$ cat config.mk
export PLATFORM = ihp-sg13g2
export DESIGN_NAME = mem_access_seq
export DESIGN_NICKNAME = d
export VERILOG_FILES = /design/src/rtl/mem_access_seq.sv
export SDC_FILE = /design/constraint.sdc
export NUM_CORES = 1
export LEC_CHECK = 0
export BUFFER_PORTS_ARGS = -buffer_cell sg13g2_buf_4
export CAP_MARGIN = 25
export CORE_MARGIN = 22
export CORE_UTILIZATION = 50
export DETAILED_ROUTE_END_ITERATION = 16
export GPL_ROUTABILITY_DRIVEN = 0
export GPL_TIMING_DRIVEN = 0
export PLACE_DENSITY_LB_ADDON = 0.12
export SLEW_MARGIN = 20
export SYNTH_ARGS = -nofsm -noshare
export SYNTH_HDL_FRONTEND = slang
export SYNTH_SLANG_ARGS = --single-unit
$ cat constraint.sdc
create_clock -name clk -period 2 [get_ports clk]
set_input_delay 0 -clock clk [delete_from_list [all_inputs] [get_ports clk]]
set_output_delay 0 -clock clk [all_outputs]
set_load 0.005 [all_outputs]
$ cat src/rtl/mem_access_seq.sv
// ============================================================================
//  Module      : mem_access_seq
//  Description : Memory access sequencer for the multicycle datapath.
//                Arbitrates fetch / load-store / exception-vector reads
//                (priority exc > data > fetch), drives the IorD address
//                select, pulses mem_wr for stores, waits out MEM_LAT read
//                cycles, captures read data and pulses a per-owner done.
//  Options     : `define MEM_ACCESS_SEQ_PERF_EN builds the 32-bit access
//                counter on acc_count; otherwise acc_count is tied to 0.
//  Revision    : 1.0 - initial release
// ============================================================================
`default_nettype none
`timescale 1ns/1ps

module mem_access_seq #(
  parameter int MEM_LAT = 1            // read latency in cycles, 1..15
) (
  input  logic        clk,
  input  logic        reset,
  input  logic        fetch_req,
  input  logic        data_req,
  input  logic        data_we,
  input  logic        exc_req,
  input  logic [31:0] mem_rdata,
  output logic [1:0]  IorD,
  output logic        mem_wr,
  output logic [31:0] rdata,
  output logic        fetch_done,
  output logic        data_done,
  output logic        exc_done,
  output logic        busy,
  output logic [31:0] acc_count
);

  // FSM state encoding
  localparam logic [1:0] S_IDLE  = 2'd0;
  localparam logic [1:0] S_ISSUE = 2'd1;
  localparam logic [1:0] S_WAIT  = 2'd2;
  localparam logic [1:0] S_DONE  = 2'd3;

  // Owner codes double as the IorD select values
  localparam logic [1:0] OWN_FETCH = 2'b00;
  localparam logic [1:0] OWN_DATA  = 2'b01;
  localparam logic [1:0] OWN_EXC   = 2'b10;

  // Counter preload: WAIT lasts MEM_LAT cycles, ending when the count is 0
  localparam logic [3:0] LAT_LOAD = 4'(MEM_LAT - 1);

  logic [1:0]  state_q, state_d;
  logic [1:0]  owner_q, owner_d;   // also the registered IorD value
  logic        we_q,    we_d;      // store flag latched at grant
  logic [3:0]  cnt_q,   cnt_d;
  logic [31:0] rdata_q, rdata_d;

  logic        any_req;
  logic [1:0]  winner;
  logic        winner_we;

  // Fixed-priority arbitration among the pending requests
  always_comb begin
    any_req   = exc_req | data_req | fetch_req;
    winner    = OWN_FETCH;
    winner_we = 1'b0;
    if (exc_req) begin
      winner = OWN_EXC;
    end else if (data_req) begin
      winner    = OWN_DATA;
      winner_we = data_we;
    end
  end

  // State register and datapath registers, asynchronously cleared
  always_ff @(posedge clk or posedge reset) begin
    if (reset) begin
      state_q <= S_IDLE;
      owner_q <= OWN_FETCH;
      we_q    <= 1'b0;
      cnt_q   <= 4'd0;
      rdata_q <= 32'd0;
    end else begin
      state_q <= state_d;
      owner_q <= owner_d;
      we_q    <= we_d;
      cnt_q   <= cnt_d;
      rdata_q <= rdata_d;
    end
  end

  // Next-state logic
  always_comb begin
    state_d = state_q;
    case (state_q)
      S_IDLE: begin
        if (any_req) begin
          state_d = S_ISSUE;
        end
      end
      S_ISSUE: begin
        state_d = we_q ? S_DONE : S_WAIT;
      end
      S_WAIT: begin
        if (cnt_q == 4'd0) begin
          state_d = S_DONE;
        end
      end
      S_DONE: begin
        // Always return to IDLE so a held request is re-arbitrated fresh
        state_d = S_IDLE;
      end
      default: begin
        state_d = S_IDLE;
      end
    endcase
  end

  // Grant latch, latency counter and read-data capture
  always_comb begin
    owner_d = owner_q;
    we_d    = we_q;
    cnt_d   = cnt_q;
    rdata_d = rdata_q;
    case (state_q)
      S_IDLE: begin
        // IorD only moves on the IDLE->ISSUE edge; otherwise it holds
        if (any_req) begin
          owner_d = winner;
          we_d    = winner_we;
        end
      end
      S_ISSUE: begin
        if (!we_q) begin
          cnt_d = LAT_LOAD;
        end
      end
      S_WAIT: begin
        if (cnt_q == 4'd0) begin
          rdata_d = mem_rdata;
        end else begin
          cnt_d = cnt_q - 4'd1;
        end
      end
      default: begin
      end
    endcase
  end

  // Outputs decoded from registered state only (no input-to-output paths)
  always_comb begin
    IorD       = owner_q;
    rdata      = rdata_q;
    busy       = (state_q != S_IDLE);
    mem_wr     = 1'b0;
    fetch_done = 1'b0;
    data_done  = 1'b0;
    exc_done   = 1'b0;
    if (state_q == S_ISSUE && owner_q == OWN_DATA && we_q) begin
      mem_wr = 1'b1;
    end
    if (state_q == S_DONE) begin
      fetch_done = (owner_q == OWN_FETCH);
      data_done  = (owner_q == OWN_DATA);
      exc_done   = (owner_q == OWN_EXC);
    end
  end

`ifdef MEM_ACCESS_SEQ_PERF_EN
  logic [31:0] acc_q;

  // Count one completed access per DONE cycle, wrapping naturally
  always_ff @(posedge clk or posedge reset) begin
    if (reset) begin
      acc_q <= 32'd0;
    end else if (state_q == S_DONE) begin
      acc_q <= acc_q + 32'd1;
    end
  end

  assign acc_count = acc_q;
`else
  assign acc_count = 32'd0;
`endif

endmodule

`default_nettype wire
==> flow_summary.toml, run 1 <==
[clocking]
numCtsBuffers = 9
clockBufferDepth = 2
ctsHtreeMaxLevel = 3
cts_root_buf = "buf_4"
tritoncts = "done"
insertion_delay_ns = 0.23
cts_sinks = 41
cts_setup_buffers = 0
cts.clk_slew.worst_paths_ns = 0.04

[timing]
period_minus_slack_ns = 1.266
finalHoldViolations = 0
slew_violations = 0
rsz0062_at_grt = "no"
relSlewSlack_pct = 90.02
finalWorstSetupSlack_ns = 0.7339
fin_skew_ns = 0.002265
finalSetupViolations = 0
tns_ns = 0
drv_fanout = 0
fmax_ghz = 0.7898
tightest_slew_ns = 0.2503
finalCritPeriodShare_pct = 63.31

[floorplanning]
num_rows = 21
die_x_um = 125.8
taps = 0
io_pins = 109
coreArea_um2 = 6477
dieArea_um2 = 15830
start_util_pct = 51.65
fp.dieH_um = 125.8

[route]
vias = 1580
first_pass_iters = 4
viasPerCell = 4.832
drt_iter0_drc = 108
routed-wl-metal4_um = 37
wl_per_cell_um = 27.82
ant_nets = 0
drc = 0
drt-metal2-wl_um = 5300
routed_wl_um = 9096
metal3_length_um = 3758

[global_routing]
grt_max_degree = 9
grt_pass1_wl_um = 13530
grt-ovfl-total = 0
grtUsageTotal_pct = 8.109
first_global_vias = 1719
antenna_found_initial = 0

[layout]
multiInputGateArea_um2 = 963.4
fill_cells = 193
seqCellArea_um2 = 2009
fin_nets = 360
drive_above_1_share_pct = 27.83
area_growth_syn_to_layout_pct = 64.70
num_antenna_cells = 0

[setup_path]
worstSetupPathType = "reg2reg"
r2r_cells = 6
crit_slowest_cell = "dfrbpq_1"
crit_required_ns = 2.10
worstPathCellList = "nor2b_2 > nand3_1 > buf_4 > buf_8 > buf_1 > mux2_1"
worst-path-buf-inv = 3
rrSetupSlack_ns = 0.73
path_max_fanout = 8
end_kind = "flop"
cp_top_family = "buffers and inverters"
cp.depth = 6
arrival_ns = 1.37
startpoint_type = "flop"
cp_slowest_stage_delay_ns = 0.25

[yosys]
synth_cell_types = 27
yosysSeqAreaShare_pct = 60.03
synth_seq_cells = 41
synth_xor_area_share_pct = 0.4338
synth_area_per_cell_um2 = 21.31
yosysMostFrequentCell = "dfrbpq_1"
synth_top_area_cell = "dfrbpq_1"
synth.cell_area_um2 = 3346
yosys_warnings = 1
yosys.area_share.simple_pct = 6.833
synth_top_area_share_pct = 60.03
synth_compound_area_share_pct = 3.631
syn_inst = 157
synthMuxAreaShare_pct = 17.90
synthTopCellsByArea = "dfrbpq_1 60%, mux2_1 18%, buf_1 6.9%"
synthFlopType = "dfrbpq_1"
synth_comb_area_leader = "multiplexers"
ys_top_cells_by_count = "41 x dfrbpq_1, 33 x mux2_1, 32 x buf_1, 9 x inv_1, 7 x o21ai_1"

[min_path]
min_path_cells = 4
holdCritPathClass = "in2reg"

[power_and_ir_drop]
p_leak_nw = 122.8
power_density_nw_per_um2 = 628.1
peakVddDrop_mv = 3.405

[placement]
port_buffers = 76
place_hpwl_um = 6602
preCtsSetupSlack_ns = 0.7863

[status]
outcome = "finished, final reports clean"

[run]
drv_cap = 0
through the flow:
stage	hold WS, ns	instances	cell area, um^2	util (%)	power (mW)
after floorplan	0.08167	188	3571	-	2.381
after global placement	0.1690	264	4674	72.16	2.977
after detailed placement	0.1750	275	4754	73.39	3.024
after CTS	0.04643	327	5510	85.07	3.448
after global routing	0.06047	327	5510	85.07	3.630
final	0.05678	327	5510	85.07	3.461
area by class of cell:
type	instances	share of cell area [%]
Inverter	9	0.8890
Multi-Input combinational cell	70	17.48
Tie cell	32	4.215
Timing Repair Buffer	123	32.14
Clock buffer	9	2.371
Buffer	36	5.762
Sequential cell	41	36.45
Clock inverter	7	0.6915
flip-flops by register name, indices dropped and copies added, names as in the netlist:
signal and flops:
IorD 2, cnt_q 4, rdata 32, state_q 2, we_q 1
final timing paths:
kind                                    endpoint                   start
min in group asynchronous  rdata[28]$_DFFE_PP0P_                   reset
hold reg to reg             cnt_q[3]$_DFFE_PP0P_    cnt_q[3]$_DFFE_PP0P_
setup / recovery           rdata[11]$_DFFE_PP0P_  state_q[1]$_DFFE_PP0P_
max in group asynchronous  rdata[29]$_DFFE_PP0P_                   reset
setup reg to reg           rdata[11]$_DFFE_PP0P_  state_q[1]$_DFFE_PP0P_
hold / removal                  we_q$_DFFE_PP0P_               fetch_req
where the power goes:
| group | total, mW | internal (mW) | switching, mW |
|---|---|---|---|
| sequential | 1.82 | 1.65 | 0.175 |
| combinational | 1.27 | 0.840 | 0.432 |
| clock | 0.368 | 0.176 | 0.193 |
layer usage:
| metal | share of wire [%] | GRT usage (%) | vias up |
|---|---|---|---|
| Metal2 | 58 | 22.02 | 733 |
| Metal4 | 0.41 | 0 | 0 |
| Metal5 | 0 | 0 | - |
| Metal1 | - | - | 837 |
| Metal3 | 41 | 11.75 | 10 |
tightest hold or removal path, stage by stage:
cell and delay, ns:
buf_4 0.07, nor3_1 0.05, o21ai_1 0.09, nand2_1 0.04
placed cells by master, fill, tap and decap left out:
cell	Yosys	final
a221oi_1	1	1
nor3_1	2	2
buf_8	3	3
tielo	1	32
inv_1	9	16
nand3_1	1	1
nor2b_2	1	1
nand2b_1	2	2
xor2_1	1	1
buf_1	32	43
a21oi_1	1	1
dlygate4sd3_1	0	36
and2_1	1	1
o21ai_1	7	7
and4_1	1	1
a22oi_1	2	2
a21o_1	1	1
and3_1	1	1
nand4_1	1	1
nand2_1	5	5
nor2_2	1	1
nor4_1	3	3
nand3b_1	1	1
nor2b_1	1	1
mux2_1	33	33
dfrbpq_1	41	41
nor2_1	3	3
buf_4	1	86
cell families after synthesis:
group / after synthesis
buf+inv: 45
flops: 41
mux: 33
simple gates: 24
compound gates: 12
xor+xnor: 1
other cells: 1
what timing repair did:
action,4_1_cts,5_1_grt
resized for setup,0,0
hold buffers,36,0
hold endpoints to repair,35,0
setup endpoints to repair,0,0
No activity file was read; power rests on OpenSTA's default activity.
==> run 2: changes to the inputs <==
CORE_UTILIZATION = 42   (was 50)
clock period = 1.05 ns   (was 2 ns; I/O delays follow)
==> flow_summary.toml, run 2 (synthesis results as in run 1) <==
[status]
outcome = "finished, final reports clean"

[route]
viasPerCell = 4.471
drc = 0
metal3_length_um = 3740
first_pass_iters = 4
ant_nets = 0
routed_wl_um = 8082
wl_per_cell_um = 24.57
drt_iter0_drc = 67
drt-metal2-wl_um = 4323
vias = 1471
routed-wl-metal4_um = 17

[layout]
area_growth_syn_to_layout_pct = 65.62
num_antenna_cells = 0
fin_area_um2 = 5541
drive_above_1_share_pct = 29.18
layout_commonest_cell = "buf_4"
fin_cells = 329
largest_reg_flops = 32
final_cell_mix = "89 x buf_4, 43 x buf_1, 39 x dfrbpq_1"
fill_cells = 328
fin_nets = 362

[setup_path]
arrival_ns = 1.09
worstSetupPathType = "reg2reg"
path_max_fanout = 8
startpoint_type = "flop"
crit_required_ns = 1.15
end_kind = "flop"

[timing]
tightest_slew_ns = 0.2304
tns_ns = 0
finalWorstSetupSlack_ns = 0.06964
relSlewSlack_pct = 90.81
holdWs_ns = 0.04155
finalSetupViolations = 0
fin_skew_ns = 0.006012
period_minus_slack_ns = 0.9804
rsz0062_at_grt = "no"
finalCritPeriodShare_pct = 93.37
finalHoldViolations = 0
drv_fanout = 0
slew_violations = 0
fmax_ghz = 1.020

[floorplanning]
coreArea_um2 = 7720
fp.dieH_um = 133.3
taps = 0
die_x_um = 133.3
num_rows = 23
io_pins = 109
start_util_pct = 43.34
dieArea_um2 = 17760

[clocking]
numCtsBuffers = 9
insertion_delay_ns = 0.23
cts_root_buf = "buf_4"
cts.clk_slew.worst_paths_ns = 0.05
ctsHtreeMaxLevel = 3
cts_sinks = 41
tritoncts = "done"
clockBufferDepth = 2

[power_and_ir_drop]
intPower_mw = 5.109
pwr-share-comb_pct = 36.6
clkPwrFrac_pct = 10.7
peakVddDrop_mv = 9.903
switching_share_pct = 21.88
power_density_nw_per_um2 = 1180
p_seq_share_pct = 52.7
switchingPower_mw = 1.431
p_leak_nw = 189.2

[placement]
place_hpwl_um = 6240
preCtsSetupSlack_ns = -0.1590
port_buffers = 76
dpl.cell_count = 274
dpl-instance-area_um2 = 4746

[global_routing]
grt-ovfl-total = 0
antenna_found_initial = 0
grt_pass1_wl_um = 11940
grt_max_degree = 9
grtUsageTotal_pct = 6.369
first_global_vias = 1676

[run]
drv_cap = 0

[min_path]
holdCritPathClass = "in2reg"
-- run 2: changes by cell type in the layout (fill, tap and decap cells not counted), sizes merged --
| cell | before | now |
|---|---|---|
| buf | 132 | 135 |
| dlygate4sd3 | 36 | 35 |
-- run 2: timing repair --
| item | CTS | global route |
|---|---|---|
| hold endpoints to repair | 35 | 0 |
| setup buffers | 2 | 2 |
| pin swaps | 1 | 0 |
| hold buffers | 35 | 0 |
| gates resized for setup | 8 | 0 |
| endpoints found under the setup margin | 24 | 24 |
-- run 2: critical path: stages (launching register included) --
cell	delay (ns)
dfrbpq_2	0.21
nor2b_2	0.11
nand3_1	0.09
buf_4	0.12
buf_8	0.09
buf_4	0.10
mux2_1	0.15
-- run 2: layer usage --
metal | up-vias | GRT usage (%) | part of all wire [%]
Metal2 | 624 | 15.66 | 53
Metal1 | 839 | - | -
Metal5 | - | 0 | 0
Metal4 | 0 | 0 | 0.21
Metal3 | 8 | 10.45 | 46
-- run 2: worst paths after layout --
path	from	to	slack, ns	cells after the start
setup / recovery	state_q[1]$_DFFE_PP0P_	rdata[8]$_DFFE_PP0P_	0.07	6
hold / removal	fetch_req	IorD[0]$_DFFE_PP0P_	0.04	4
setup reg to reg	state_q[1]$_DFFE_PP0P_	rdata[8]$_DFFE_PP0P_	0.07	6
hold reg to reg	cnt_q[3]$_DFFE_PP0P_	cnt_q[3]$_DFFE_PP0P_	0.32	2
max in group asynchronous	reset	cnt_q[1]$_DFFE_PP0P_	0.55	4
min in group asynchronous	reset	rdata[4]$_DFFE_PP0P_	0.10	3
-- run 2: final cells by class --
type / instances / area (um^2) / share of cell area, %
Buffer: 36 / 317.5 / 5.730
Clock buffer: 9 / 130.6 / 2.358
Clock inverter: 7 / 38.10 / 0.6876
Inverter: 9 / 48.99 / 0.8841
Multi-Input combinational cell: 70 / 963.4 / 17.39
Sequential cell: 41 / 2012 / 36.31
Tie cell: 32 / 232.2 / 4.191
Timing Repair Buffer: 125 / 1798 / 32.45
-- run 2: power groups by stage --
| stage | clock network (mW) | registers (mW) | logic [mW] |
|---|---|---|---|
| after floorplan | 0 | 3.41 | 1.13 |
| after detailed placement | 0 | 3.48 | 2.25 |
| after CTS | 0.720 | 3.47 | 2.40 |
| final | 0.700 | 3.44 | 2.40 |
| after global placement | 0 | 3.46 | 2.22 |
| after global routing | 0.776 | 3.51 | 2.61 |
-- run 2: through the flow --
step | util (%) | power (mW)
global placement | 60.54 | 5.676
CTS | 71.59 | 6.590
floorplan | - | 4.534
finish | 71.77 | 6.540
detailed placement | 61.48 | 5.727
global route | 71.77 | 6.894
==> run 3: changes to the inputs <==
BUFFER_PORTS_ARGS = -buffer_cell sg13g2_buf_2   (was -buffer_cell sg13g2_buf_4)
HOLD_SLACK_MARGIN = 0.15   (was not set)
==> flow_summary.toml, run 3 (synthesis results as in run 1) <==
[route]
drt_iter0_drc = 73
vias = 1559
drt-metal2-wl_um = 4453
drc = 0
viasPerCell = 4.668
routed_wl_um = 8297
routed-wl-metal4_um = 115
ant_nets = 0
metal3_length_um = 3728
first_pass_iters = 4
top_layer_used = "Metal4"
wl_per_cell_um = 24.84

[layout]
finish.utilization_pct = 67.29
area_growth_syn_to_layout_pct = 55.26
num_antenna_cells = 0
multiInputGateArea_um2 = 967.1
fill_cells = 366
largest_reg_flops = 32
layout_commonest_cell = "buf_2"
fin_area_um2 = 5195
drive_above_1_share_pct = 29.04
fin_cells = 334
seqCellArea_um2 = 2012
fin_nets = 367
final_cell_mix = "76 x buf_2, 45 x buf_1, 39 x dfrbpq_1"

[floorplanning]
io_pins = 109
fp.dieH_um = 133.3
start_util_pct = 43.34
num_rows = 23
coreArea_um2 = 7720
die_x_um = 133.3
taps = 0
dieArea_um2 = 17760

[timing]
finalCritPeriodShare_pct = 95.48
slew_violations = 0
rsz0062_at_grt = "yes"
drv_fanout = 0
finalHoldViolations = 0
finalSetupViolations = 0
tns_ns = 0
relSlewSlack_pct = 90.80
finalWorstSetupSlack_ns = 0.04741
fin_skew_ns = 0.003462
fmax_ghz = 0.9974
period_minus_slack_ns = 1.003
tightest_slew_ns = 0.2306
holdWs_ns = 0.2899

[global_routing]
grtUsageTotal_pct = 6.312
grt_pass1_wl_um = 11810
grt-ovfl-total = 0
first_global_vias = 1631
grt_max_degree = 9
antenna_found_initial = 0

[placement]
dpl.cell_count = 274
dpl-instance-area_um2 = 4333
preCtsSetupSlack_ns = -0.1412
port_buffers = 76
place_hpwl_um = 6118

[clocking]
tritoncts = "done"
numCtsBuffers = 9
cts_sinks = 41
insertion_delay_ns = 0.23
clockBufferDepth = 2
cts.clk_slew.worst_paths_ns = 0.05
ctsHtreeMaxLevel = 3
cts_root_buf = "buf_4"

[run]
drv_cap = 0

[setup_path]
path_max_fanout = 8
rrSetupSlack_ns = 0.05
r2r_cells = 6
worstSetupPathType = "reg2reg"
arrival_ns = 1.11
crit_required_ns = 1.16
startpoint_type = "flop"
end_kind = "flop"

[power_and_ir_drop]
totalPowerFinal_mw = 6.249
peakVddDrop_mv = 9.382
p_leak_nw = 198.9
power_density_nw_per_um2 = 1203

[status]
outcome = "finished, final reports clean"

[min_path]
min_path_cells = 3
holdCritPathClass = "in2reg"
==> run 3: cell type report <==
class                           count  share of cell area [%]
Buffer                             36                   6.112
Clock buffer                        9                   2.515
Clock inverter                      7                  0.7335
Inverter                            9                  0.9431
Multi-Input combinational cell     70                   18.62
Sequential cell                    41                   38.74
Tie cell                           32                   4.471
Timing Repair Buffer              130                   27.87
==> run 3: where the power goes <==
part           total [mW]  switching [mW]  internal, mW
clock               0.709           0.374         0.335
sequential           3.42           0.282          3.14
combinational        2.12           0.785          1.33
==> run 3: timing repair <==
action,4_1_cts,5_1_grt
endpoints found under the setup margin,24,25
gates resized for setup,6,3
hold buffers,38,0
pin swaps,1,0
setup buffers,2,4
endpoints found under the hold margin,37,0
==> run 3: worst paths after layout <==
path,end,start
max in group asynchronous,rdata[23]$_DFFE_PP0P_,reset
setup / recovery,rdata[14]$_DFFE_PP0P_,state_q[1]$_DFFE_PP0P_
hold / removal,IorD[0]$_DFFE_PP0P_,exc_req
min in group asynchronous,rdata[4]$_DFFE_PP0P_,reset
hold reg to reg,cnt_q[3]$_DFFE_PP0P_,cnt_q[3]$_DFFE_PP0P_
setup reg to reg,rdata[14]$_DFFE_PP0P_,state_q[1]$_DFFE_PP0P_
==> run 3: per-layer routing <==
layer | global-route usage, % | vias up
Metal3 | 10.03 | 19
Metal5 | 0 | -
Metal2 | 15.95 | 683
Metal1 | - | 857
Metal4 | 0 | 0
==> run 3: worst max-delay path, stage by stage (launching register included) <==
cell and delay, ns:
dfrbpq_2 0.22, nor2b_2 0.12, nand3_1 0.08, buf_4 0.12, buf_8 0.09, buf_4 0.10
mux2_1 0.15
